### src/rtl/ttl74x521_seq_cmp_if.sv
// Bus bundle for the ttl74x521_seq_cmp sequence comparator.
// WM exists only when TTL521_MASK_EN is defined.
interface ttl74x521_seq_cmp_if #(
    parameter int WIDTH = 8,
    parameter int DEPTH = 4
);
    localparam int AW = $clog2(DEPTH);
    localparam int CW = $clog2(DEPTH + 1);

    logic             G_n;
    logic             STB;
    logic [WIDTH-1:0] P;
    logic             WE;
    logic [AW-1:0]    WA;
    logic [WIDTH-1:0] WD;
`ifdef TTL521_MASK_EN
    logic [WIDTH-1:0] WM;
`endif
    logic             EQ_n;
    logic             P_n;
    logic [CW-1:0]    IDX;

    modport master (
`ifdef TTL521_MASK_EN
        output WM,
`endif
        output G_n, STB, P, WE, WA, WD,
        input  EQ_n, P_n, IDX
    );

    modport slave (
`ifdef TTL521_MASK_EN
        input  WM,
`endif
        input  G_n, STB, P, WE, WA, WD,
        output EQ_n, P_n, IDX
    );
endinterface

### src/rtl/ttl74x521_seq_cmp.sv
// Clocked sequence comparator: matches a strobed word stream against a DEPTH-entry table.
// Optional don't-care masks per entry via TTL521_MASK_EN.
module ttl74x521_seq_cmp #(
    parameter int WIDTH = 8,
    parameter int DEPTH = 4
) (
    input logic                CLK,
    input logic                CLR,
    ttl74x521_seq_cmp_if.slave bus
);
    localparam int AW = $clog2(DEPTH);
    localparam int CW = $clog2(DEPTH + 1);
    localparam logic [CW-1:0] LAST = CW'(DEPTH - 1);

    logic [WIDTH-1:0] pat [DEPTH];
`ifdef TTL521_MASK_EN
    logic [WIDTH-1:0] msk [DEPTH];
`endif

    logic [CW-1:0]    idx, idx_nxt;
    logic             eq_n_q, p_n_q, eq_n_nxt, p_n_nxt;
    logic             accept, hit_cur, hit_zero, wr_ok;
    logic [WIDTH-1:0] care_cur, care_zero;

    // Compares read the table as it stood before this edge.
    always_comb begin
`ifdef TTL521_MASK_EN
        care_cur  = ~msk[idx[AW-1:0]];
        care_zero = ~msk[0];
`else
        care_cur  = '1;
        care_zero = '1;
`endif
        hit_cur  = ((bus.P ^ pat[idx[AW-1:0]]) & care_cur) == '0;
        hit_zero = ((bus.P ^ pat[0]) & care_zero) == '0;
        accept   = bus.STB & ~bus.G_n & ~bus.WE;
        wr_ok    = int'(bus.WA) < DEPTH;
    end

    always_ff @(posedge CLK or posedge CLR) begin
        if (CLR) begin
            pat <= '{default: '0};
`ifdef TTL521_MASK_EN
            msk <= '{default: '0};
`endif
        end else if (bus.WE && wr_ok) begin
            pat[bus.WA] <= bus.WD;
`ifdef TTL521_MASK_EN
            msk[bus.WA] <= bus.WM;
`endif
        end
    end

    always_ff @(posedge CLK or posedge CLR) begin
        if (CLR) begin
            idx    <= '0;
            eq_n_q <= 1'b1;
            p_n_q  <= 1'b1;
        end else begin
            idx    <= idx_nxt;
            eq_n_q <= eq_n_nxt;
            p_n_q  <= p_n_nxt;
        end
    end

    // A miss that matches entry 0 restarts tracking at 1 rather than dropping to idle.
    always_comb begin
        idx_nxt = idx;
        if (bus.WE) begin
            idx_nxt = '0;
        end else if (accept) begin
            if (hit_cur)
                idx_nxt = (idx == LAST) ? '0 : idx + CW'(1);
            else
                idx_nxt = hit_zero ? CW'(1) : '0;
        end
    end

    always_comb begin
        eq_n_nxt = ~(accept & hit_cur);
        p_n_nxt  = ~(accept & hit_cur & (idx == LAST));
    end

    assign bus.EQ_n = eq_n_q;
    assign bus.P_n  = p_n_q;
    assign bus.IDX  = idx;
endmodule

### src/flat_wrapper.sv
// flat-port wrapper written by rule: the top's interface ports become plain ports
module ttl74x521_seq_cmp_flat 
#(
    parameter int WIDTH = 8,
    parameter int DEPTH = 4
)
  (CLK, CLR, bus_G_n, bus_STB, bus_P, bus_WE, bus_WA, bus_WD, bus_EQ_n, bus_P_n, bus_IDX);
  ttl74x521_seq_cmp_if #(.WIDTH(WIDTH), .DEPTH(DEPTH)) bus_i ();
  input logic CLK;
  input logic CLR;
  input wire logic [$bits(bus_i.G_n)-1:0] bus_G_n;
  input wire logic [$bits(bus_i.STB)-1:0] bus_STB;
  input wire logic [$bits(bus_i.P)-1:0] bus_P;
  input wire logic [$bits(bus_i.WE)-1:0] bus_WE;
  input wire logic [$bits(bus_i.WA)-1:0] bus_WA;
  input wire logic [$bits(bus_i.WD)-1:0] bus_WD;
  output wire logic [$bits(bus_i.EQ_n)-1:0] bus_EQ_n;
  output wire logic [$bits(bus_i.P_n)-1:0] bus_P_n;
  output wire logic [$bits(bus_i.IDX)-1:0] bus_IDX;
  assign bus_i.G_n = bus_G_n;
  assign bus_i.STB = bus_STB;
  assign bus_i.P = bus_P;
  assign bus_i.WE = bus_WE;
  assign bus_i.WA = bus_WA;
  assign bus_i.WD = bus_WD;
  assign bus_EQ_n = bus_i.EQ_n;
  assign bus_P_n = bus_i.P_n;
  assign bus_IDX = bus_i.IDX;
  ttl74x521_seq_cmp #(.WIDTH(WIDTH), .DEPTH(DEPTH)) u_core (.CLK(CLK), .CLR(CLR), .bus(bus_i));
endmodule
### config.mk
export PLATFORM = asap7
export DESIGN_NAME = ttl74x521_seq_cmp_flat
export DESIGN_NICKNAME = d
export VERILOG_FILES = /design/src/rtl/ttl74x521_seq_cmp_if.sv /design/src/rtl/ttl74x521_seq_cmp.sv /design/src/flat_wrapper.sv
export SDC_FILE = /design/constraint.sdc
export NUM_CORES = 1
export LEC_CHECK = 0
export ABC_AREA = 1
export BUFFER_PORTS_ARGS = -buffer_cell BUFx4_ASAP7_75t_R
export CAP_MARGIN = 40
export CORE_MARGIN = 2
export CORE_UTILIZATION = 55
export CORNER = BC
export CTS_BUF_LIST = BUFx4_ASAP7_75t_R BUFx8_ASAP7_75t_R
export CTS_CLUSTER_DIAMETER = 25
export DETAILED_ROUTE_END_ITERATION = 8
export PLACE_DENSITY_LB_ADDON = 0.15
export SYNTH_ARGS = -nofsm -noshare
export SYNTH_HDL_FRONTEND = slang
export SYNTH_SLANG_ARGS = --single-unit
export TNS_END_PERCENT = 30
### constraint.sdc
# times in ps, capacitances in fF
create_clock -name CLK -period 270 [get_ports CLK]
set_input_delay 54 -clock CLK [delete_from_list [all_inputs] [get_ports CLK]]
set_output_delay 54 -clock CLK [all_outputs]
set_load 1 [all_outputs]
* Yosys cells after proc, flatten, opt, wreduce, memory -nomap -nowiden
Index checks and enable logic that the tools add are counted.
Word-level totals: register bits 37, bits of input ports 23, output and inout port bits 5, logic and storage cells 39
Operators by class: equal/unequal tests 1, muxes and demuxes 11, add/sub/neg operators 1, bitwise logic cells 12, reductions and logical operators 4, order comparisons 3
Operators with widths (count):
- $bwmux W32 | 1
- $mux W8 | 3
- $bmux W8 S2 | 1
- $demux W8 S2 | 1
- $logic_not A8 Y1 | 2
- $xor A8 B8 Y8 | 2
- $mux W3 | 4
- $ge A3 B3 Y1 const B | 2
- $not A2 Y3 | 2
- $and A1 B1 Y1 | 4
- $not A1 Y1 | 4
- $add A3 B1 Y3 const B | 1
- $eq A3 B2 Y1 const B | 1
- $lt A3 B1 Y1 const B | 1
- $reduce_bool A2 Y1 | 1
- $logic_and A1 B1 Y1 | 1
- $mux W1 | 1

* Logic depth before layout (Yosys ltp)
Gate-level depths: netlist (run 1).
depth after elaboration 9, mapped depth 12, mapped depth without buffers 11

* Worst setup path after synthesis (run 1)
OpenSTA, ideal clock, no wires.
path type reg-to-reg, from register u_core.idx[0], in the netlist u_core.bus.IDX[0], to register u_core.idx[0], in the netlist u_core.bus.IDX[0], setup slack 66.6 ps, setup time 15.2 ps, path buffers 1, data arrival time 188.2 ps, stages on the path, launching flop included 13, data required time 254.8 ps, period minus slack after synthesis 203.4 ps, cells stage by stage DFFASRHQNx1 -> INVx5 -> BUFx12f -> NOR2x2 -> INVx2 -> NAND2x1 -> AOI21x1 -> NOR2x1 -> NOR2x1 -> NAND2x2 -> NOR2x2 -> AOI21x1 -> OAI21x1
Between the ends: cells in the longest elaborated chain, start to end 9, elaborated cells between the ends (all ways) 12, those cells by class 1 x add/sub; 1 x eq/ne; 7 x mux; 2 x bitwise; 1 x reduce/logical
Ends and longest elaborated chain:
- from (decl) | line ttl74x521_seq_cmp.sv:20 | logic [CW-1:0] idx, idx_nxt;
- from (signal assigned) | line ttl74x521_seq_cmp.sv:60 | idx <= idx_nxt;
- $not A2 Y3 (implied by the code) | line ttl74x521_seq_cmp.sv:34 | hit_cur = ((bus.P ^ pat[idx[AW-1:0]]) & care_cur) == '0;
- $bmux W8 S2 | line ttl74x521_seq_cmp.sv:34
- $mux W8 (implied by the code) (2 in a row) | line ttl74x521_seq_cmp.sv:34
- $xor A8 B8 Y8 | line ttl74x521_seq_cmp.sv:34
- $logic_not A8 Y1 | line ttl74x521_seq_cmp.sv:34
- $mux W3 * | line ttl74x521_seq_cmp.sv:72 | if (hit_cur)
- $mux W3 * | line ttl74x521_seq_cmp.sv:71 | end else if (accept) begin
- $mux W3 * | line ttl74x521_seq_cmp.sv:69 | if (bus.WE) begin
Every way passes the cells marked *; elsewhere a longest branch is shown, timed or not. The select of a mux whose other input is x is not followed. A chain may end at the register's enable or synchronous reset.

* Worst setup path after layout (run 1)
from register u_core.idx[1], in the netlist u_core.bus.IDX[1], to output port bus_IDX[1]
RTL lines:
- to (decl) | line flat_wrapper.sv:19 | output wire logic [$bits(bus_i.IDX)-1:0] bus_IDX;
No word-level cell between the ends.

==> results of run 1 <==
==> synth_stat cells (2+ instances only) <==
cell type / n
OAI21x1: 23
AOI21x1: 17
XNOR2x2: 4
BUFx6f: 4
DFFASRHQNx1: 37
NOR2x1: 59
AND4x1: 2
NAND3x1: 5
AND3x1: 5
INVx1: 37
NAND2x2: 3
AO21x1: 32
NAND2x1: 30
XOR2x2: 5
BUFx2: 8
NOR2x2: 2
BUFx12f: 2
OR2x2: 4
==> routing by layer <==
| layer | routed length, um | up-vias | part of all wire (%) | GRT usage [%] |
|---|---|---|---|---|
| M1 | - | 973 | - | - |
| M2 | 269 | 1331 | 41 | 13.61 |
| M3 | 302 | 140 | 46 | 10.39 |
| M4 | 60 | 21 | 9.1 | 1.646 |
| M5 | 27 | 0 | 4.1 | 1.608 |
| M6 | 0 | 0 | 0 | 0 |
| M7 | 0 | - | 0 | 0 |
==> where the power goes <==
part / leakage [nW] / internal (mW) / total, mW / switching [mW]
sequential: 4.24 / 0.204 / 0.240 / 0.0356
clock: 0.647 / 0.0653 / 0.140 / 0.0752
combinational: 17.0 / 0.0864 / 0.170 / 0.0840
==> critical path, delay by kind of cell (launching register included) <==
family	cells	cell delay, ps
buffers and inverters	3	81
DFF	1	44
==> placed cells by master, fill, tap and decap left out, types with 5 or more instances in the layout <==
cell type     n
NAND3x1       5
TIEHIx1      37
INVx1        37
DFFASRHQNx1  37
NOR2x1       59
OAI21x1      23
BUFx4        32
AND3x1        5
XOR2x2        5
AO21x1       32
AOI21x1      17
NAND2x1      30
==> worst paths after layout <==
| check | from | endpoint | slack (ps) | cells after the start |
|---|---|---|---|---|
| min in group asynchronous | CLR | u_core.pat[20] | 39 | 2 |
| hold / removal | bus_WD[0] | u_core.pat[8] | 30 | 2 |
| setup reg to reg | u_core.bus.IDX[1] | u_core.bus.P_n | 35 | 10 |
| max in group asynchronous | CLR | u_core.pat[3] | 157 | 3 |
| hold reg to reg | u_core.bus.IDX[2] | u_core.bus.IDX[2] | 42 | 1 |
| setup / recovery | u_core.bus.IDX[1] | bus_IDX[1] | 33 | 3 |
==> per-stage QoR <==
step                      utilization, %  hold slack (ps)
after global routing               66.98            28.13
after floorplan                        -            38.36
after CTS                          66.98            30.34
after detailed placement           65.65            41.69
final                              66.98            29.93
after global placement             65.65            40.11
==> sequential cells by signal (all words and copies together), names as in the netlist <==
signal and count:
u_core.bus.IDX 3, u_core.bus.P_n 1, u_core.bus.EQ_n 1, u_core.pat 32
==> cell families after synthesis <==
family	synth area share, %
AO/OA/AOI/OAI	20.31
XOR/XNOR	3.873
buffers and inverters	9.742
flip-flops	37.64
other	0.1174
AND/OR/NAND/NOR	28.33
==> area by class of cell <==
| cell class | instances | area share, % |
|---|---|---|
| clock buffer | 6 | 1.602 |
| clock inverter | 2 | 0.3750 |
| inverter | 40 | 4.330 |
| multi-input combinational | 194 | 45.76 |
| sequential | 37 | 32.80 |
| tap | 58 | 3.955 |
| tie | 37 | 3.785 |
| timing repair buffer | 31 | 7.399 |
==> flow_summary.toml, run 1 <==
[routing]
vias = 2465
antenna_left = 0
wl_um = 659
route.detailed.drc = 0
vias_per_cell = 6.086
wl_per_cell_um = 1.627
dr.pass1.iters = 3
drt_iter0_drc = 54

[clock_network]
cts_resized = 0
clk_latency_ps = 42
cts_buffers = 5
clockBufferDepth = 2
cts_tree = "built"
cts_setup_buffers = 0
cts_root_buf = "BUFx4"
cts_max_level = 2
cts.sinks = 37
holdBufCountCts = 0
path_clk_slew_ps = 19

[final_layout]
seq_area_sq_um = 14.03
drive_gt1_share_pct = 17.87
n_fill_cell = 353
multi_input_area_sq_um = 19.57
layout.cells.non_filler = 405
final_area_sq_um = 42.76
area_growth_pct = 14.75
fin_nets = 369
diodes = 0

[sta]
hold_viol_final = 0
setup_viol = 0
relSlewSlack_pct = 62.80
final_max_slew_viol_count = 0
rsz0062_at_grt = "no"
finalCritPeriodShare_pct = 87.82
max_freq_mhz = 4218
fin_crit_ps = 237.1
skew_ps = 2.696
worst_slew_pin_slew_ps = 119.0
fin_ws_ps = 32.90
finalSetupTns_ps = 0

[power]
cellPowerDensity_nw_per_um2 = 12880
ir_drop_mv = 2.773
p_leak_nw = 21.88
power_uw = 550.8

[placement]
place_area_sq_um = 41.92
hpwl_um = 493.9
pre_cts_slack_ps = 52.81
routabilityCongestion = 0.5582
dp.cells = 397
io_buffers = 27

[critical_path]
cp_data_arrival_time_ps = 183
crit_fanout = 19
cp-start-kind = "flip-flop"
crit_path_end_kind = "primary output"
crit_chain = "BUFx6f, INVx3, BUFx4"
path_class = "flip-flop to primary output"
slowest_delay_ps = 44
crit_required_ps = 216
slowest_stage = "DFFASRHQNx1"

[global_routing]
grt_pass1_wl_mm = 1.098
grt-ovfl-total = 0
grt_pass1_vias = 2274
grt_use_total_pct = 5.592
grt_max_degree = 24

[floorplan]
rows = 29
io_pins = 28
coreArea_sq_um = 63.85
dieArea_sq_um = 149.6
die_h_um = 12.23
die_w_um = 12.23
start_util_pct = 58.37

[synthesis]
ys_seq_area_share_pct = 37.64
ys.flop_type = "DFFASRHQNx1"
ys_top_cells_by_area = "DFFASRHQNx1 38%, NOR2x1 14%, AO21x1 7.5%, OAI21x1 7.2%, NAND2x1 7.0%"
synth.cell_area_sq_um = 37.27
async_reset_ff_share_pct = 100.0
ys.warnings.count = 1
avgSynthCellArea_sq_um = 0.1298
yosysTopAreaCell = "DFFASRHQNx1"
syn_inst = 287
synth_seq_cells = 37
synth_top_area_share_pct = 37.64
synthDistinctLibCells = 26

[flow_run]
maxCapViolations = 0

[outcome]
status = "finished clean"

[min_path]
hp-class = "input port to flip-flop"
(Power assumes the default switching activity.)
==> run 2, diff against run 1 <==
--- a/config.mk
+++ b/config.mk
@@ -5,7 +5,6 @@
 export SDC_FILE = /design/constraint.sdc
 export NUM_CORES = 1
 export LEC_CHECK = 0
-export ABC_AREA = 1
 export BUFFER_PORTS_ARGS = -buffer_cell BUFx4_ASAP7_75t_R
 export CAP_MARGIN = 40
 export CORE_MARGIN = 2
@@ -14,6 +13,7 @@
 export CTS_BUF_LIST = BUFx4_ASAP7_75t_R BUFx8_ASAP7_75t_R
 export CTS_CLUSTER_DIAMETER = 25
 export DETAILED_ROUTE_END_ITERATION = 8
+export GPL_TIMING_DRIVEN = 0
 export PLACE_DENSITY_LB_ADDON = 0.15
 export SYNTH_ARGS = -nofsm -noshare
 export SYNTH_HDL_FRONTEND = slang
==> run 2 against run 1 <==
First-iteration DRC count shrank 13%; critical path depth grew 6; die area shrank 6.3%; synthesized cell count shrank 20%.
==> flow_summary.toml, run 2 <==
[power]
clkPwrFrac_pct = 22.8
switching_share_pct = 30.59
seqPwrFrac_pct = 45.0
cellPowerDensity_nw_per_um2 = 13420
p_switching_uw = 166.9
p_leak_nw = 23.45
ir_drop_mv = 2.896
comb_power_share_pct = 32.2
p_int_uw = 378.7

[clock_network]
cts_root_buf = "BUFx4"
cts_max_level = 2
cts_resized = 0
clockBufferDepth = 2
cts_tree = "built"
holdBufCountCts = 0
path_clk_slew_ps = 17
clk_latency_ps = 41
cts_buffers = 5
cts_setup_buffers = 0
cts.sinks = 37

[synthesis]
synth-xor-area-share_pct = 4.271
synth_top_area_share_pct = 41.50
ys.flop_type = "DFFASRHQNx1"
synth-adder-area-share_pct = 0
ys.warnings.count = 1
synth_comb_area_leader = "simple AND/OR/NAND/NOR gates"
synth_most_common_cell = "NAND2x1"
synthDistinctLibCells = 31
async_reset_ff_share_pct = 100.0
synth.cell_area_sq_um = 33.80
synth_seq_cells = 37
yosysTopAreaCell = "DFFASRHQNx1"
yosys-top-cells-count = "38 x NAND2x1, 37 x DFFASRHQNx1, 32 x OA21x2"
syn_inst = 231
synth-compound-area-share_pct = 19.28
synth-simple-area-share_pct = 26.88
ys_seq_area_share_pct = 41.50
ys_top_cells_by_area = "DFFASRHQNx1 42%, NAND2x1 9.8%, OA21x2 9.7%, NOR3x1 4.3%, AOI21x1 2.8%"
avgSynthCellArea_sq_um = 0.1463

[final_layout]
n_fill_cell = 318
largest_reg_flops = 32
diodes = 0
drive_gt1_share_pct = 38.08
area_growth_pct = 20.28
final_cell_mix = "38 x NAND2x1, 37 x DFFASRHQNx1, 37 x TIEHIx1, 32 x OA21x2, 32 x BUFx4"
final_common_cell = "NAND2x1"
final_core_util_pct = 69.15
fin_nets = 324
top_register = "u_core.pat"

[min_path]
holdPathStages = 2
hold_start = "bus_WE"
hp-class = "input port to flip-flop"

[routing]
route.detailed.drc = 0
dr.pass1.iters = 4
vias = 2250
wl_per_cell_um = 1.743
antenna_left = 0
vias_per_cell = 6.285
wl_um = 624
drt_iter0_drc = 47

[global_routing]
grt_max_degree = 21
grt_pass1_vias = 2110
grt_pass1_wl_mm = 1.020
grt-ovfl-total = 0
grt_use_total_pct = 5.673

[floorplan]
coreArea_sq_um = 58.79
start_util_pct = 57.49
dieArea_sq_um = 140.1
rows = 28
die_h_um = 11.84
io_pins = 28
die_w_um = 11.84

[sta]
setup_viol = 0
worst_slew_pin_slew_ps = 129.8
max_freq_mhz = 4000
final_max_slew_viol_count = 0
hold_ws_ps = 26.26
hold_viol_final = 0
skew_ps = 2.303
rsz0062_at_grt = "no"
finalCritPeriodShare_pct = 92.59
fin_crit_ps = 250.0
finalSetupTns_ps = 0
relSlewSlack_pct = 59.45

[outcome]
status = "finished clean"

[critical_path]
reg2reg_from = "u_core.bus.IDX[0]"
path_class = "flip-flop to flip-flop"
r2r_cells = 9
crit_required_ps = 307
crit_path_end_kind = "flip-flop"
crit_start = "u_core.bus.IDX[0]"
cp-start-kind = "flip-flop"
crit_fanout = 10
cp_data_arrival_time_ps = 287
r2r_slack_ps = 20

[placement]
routabilityCongestion = 0.5903
io_buffers = 26
hpwl_um = 489.9

[flow_run]
maxCapViolations = 0
[run 2: cell count changes in the layout (fill, tap and decap cells not counted), moves of 8 or more]
cell,change
NOR2x1,-56
OA21x2,+31
AO21x1,-22
OAI21x1,-22
INVx1,-20
BUFx2,+10
AOI21x1,-9
AND2x2,+8
NAND2x1,+8
NOR3x1,+8
OR3x1,+8
[run 2: kinds of logic (layout without fill, tap and decap cells)]
group	count (synthesis)	in the layout
buffers and inverters	33	68
other	1	37
AND/OR/NAND/NOR	91	91
flip-flops	37	37
AO/OA/AOI/OAI	60	60
XOR/XNOR	9	9
[run 2: path summary, 6_finish.rpt]
path | endpoint
min in group asynchronous | u_core.bus.IDX[2]
worst min-delay path | u_core.bus.IDX[2]
worst max register to register | u_core.bus.P_n
max in group asynchronous | u_core.pat[5]
worst max-delay path | u_core.bus.P_n
worst min register to register | u_core.bus.IDX[2]
[run 2: worst max-delay path: stages, from the launching register on]
cell and delay (ps):
DFFASRHQNx1 44, BUFx6f 20, BUFx12f 16, AND2x4 15
AOI21x1 13, NOR3x1 15, OR4x1 26, OR4x2 40
OR2x2 21, OR4x2 30
[run 2: through the flow]
stage	std cells	setup WS, ps	area (sq um)	total power [mW]
6_report	358	19.99	40.65	0.5456
4_1_cts	358	21.68	40.65	0.5466
5_1_grt	358	13.50	40.65	0.5605
3_3_place_gp	349	26.88	39.66	0.4220
2_1_floorplan	267	40.73	35.37	0.3947
3_5_place_dp	350	25.34	39.92	0.4249
[run 2: cell type report]
class | count | area [sq um] | share of cell area, %
Inverter | 18 | 0.8165 | 2.009
Tap cell | 56 | 1.633 | 4.017
Timing Repair Buffer | 27 | 2.916 | 7.174
Multi-Input combinational cell | 160 | 17.04 | 41.93
Clock buffer | 6 | 0.6124 | 1.506
Sequential cell | 37 | 14.03 | 34.51
Buffer | 15 | 1.866 | 4.591
Tie cell | 37 | 1.618 | 3.981
Clock inverter | 2 | 0.1166 | 0.2869
[run 2: power groups by stage]
stage / sequential (mW) / combinational (mW) / clock (mW)
finish: 0.246 / 0.176 / 0.124
global route: 0.247 / 0.183 / 0.130
CTS: 0.246 / 0.176 / 0.126
detailed placement: 0.250 / 0.175 / 0
global placement: 0.251 / 0.171 / 0
floorplan: 0.248 / 0.147 / 0
[run 2: per-layer routing]
metal | track usage [%] | wire length (um) | up-vias
M1 | - | - | 879
M2 | 13.20 | 249 | 1247
M3 | 10.95 | 296 | 105
M4 | 1.675 | 54 | 19
M5 | 1.840 | 23 | 0
M6 | 0 | 0 | 0
M7 | 0 | 0 | -
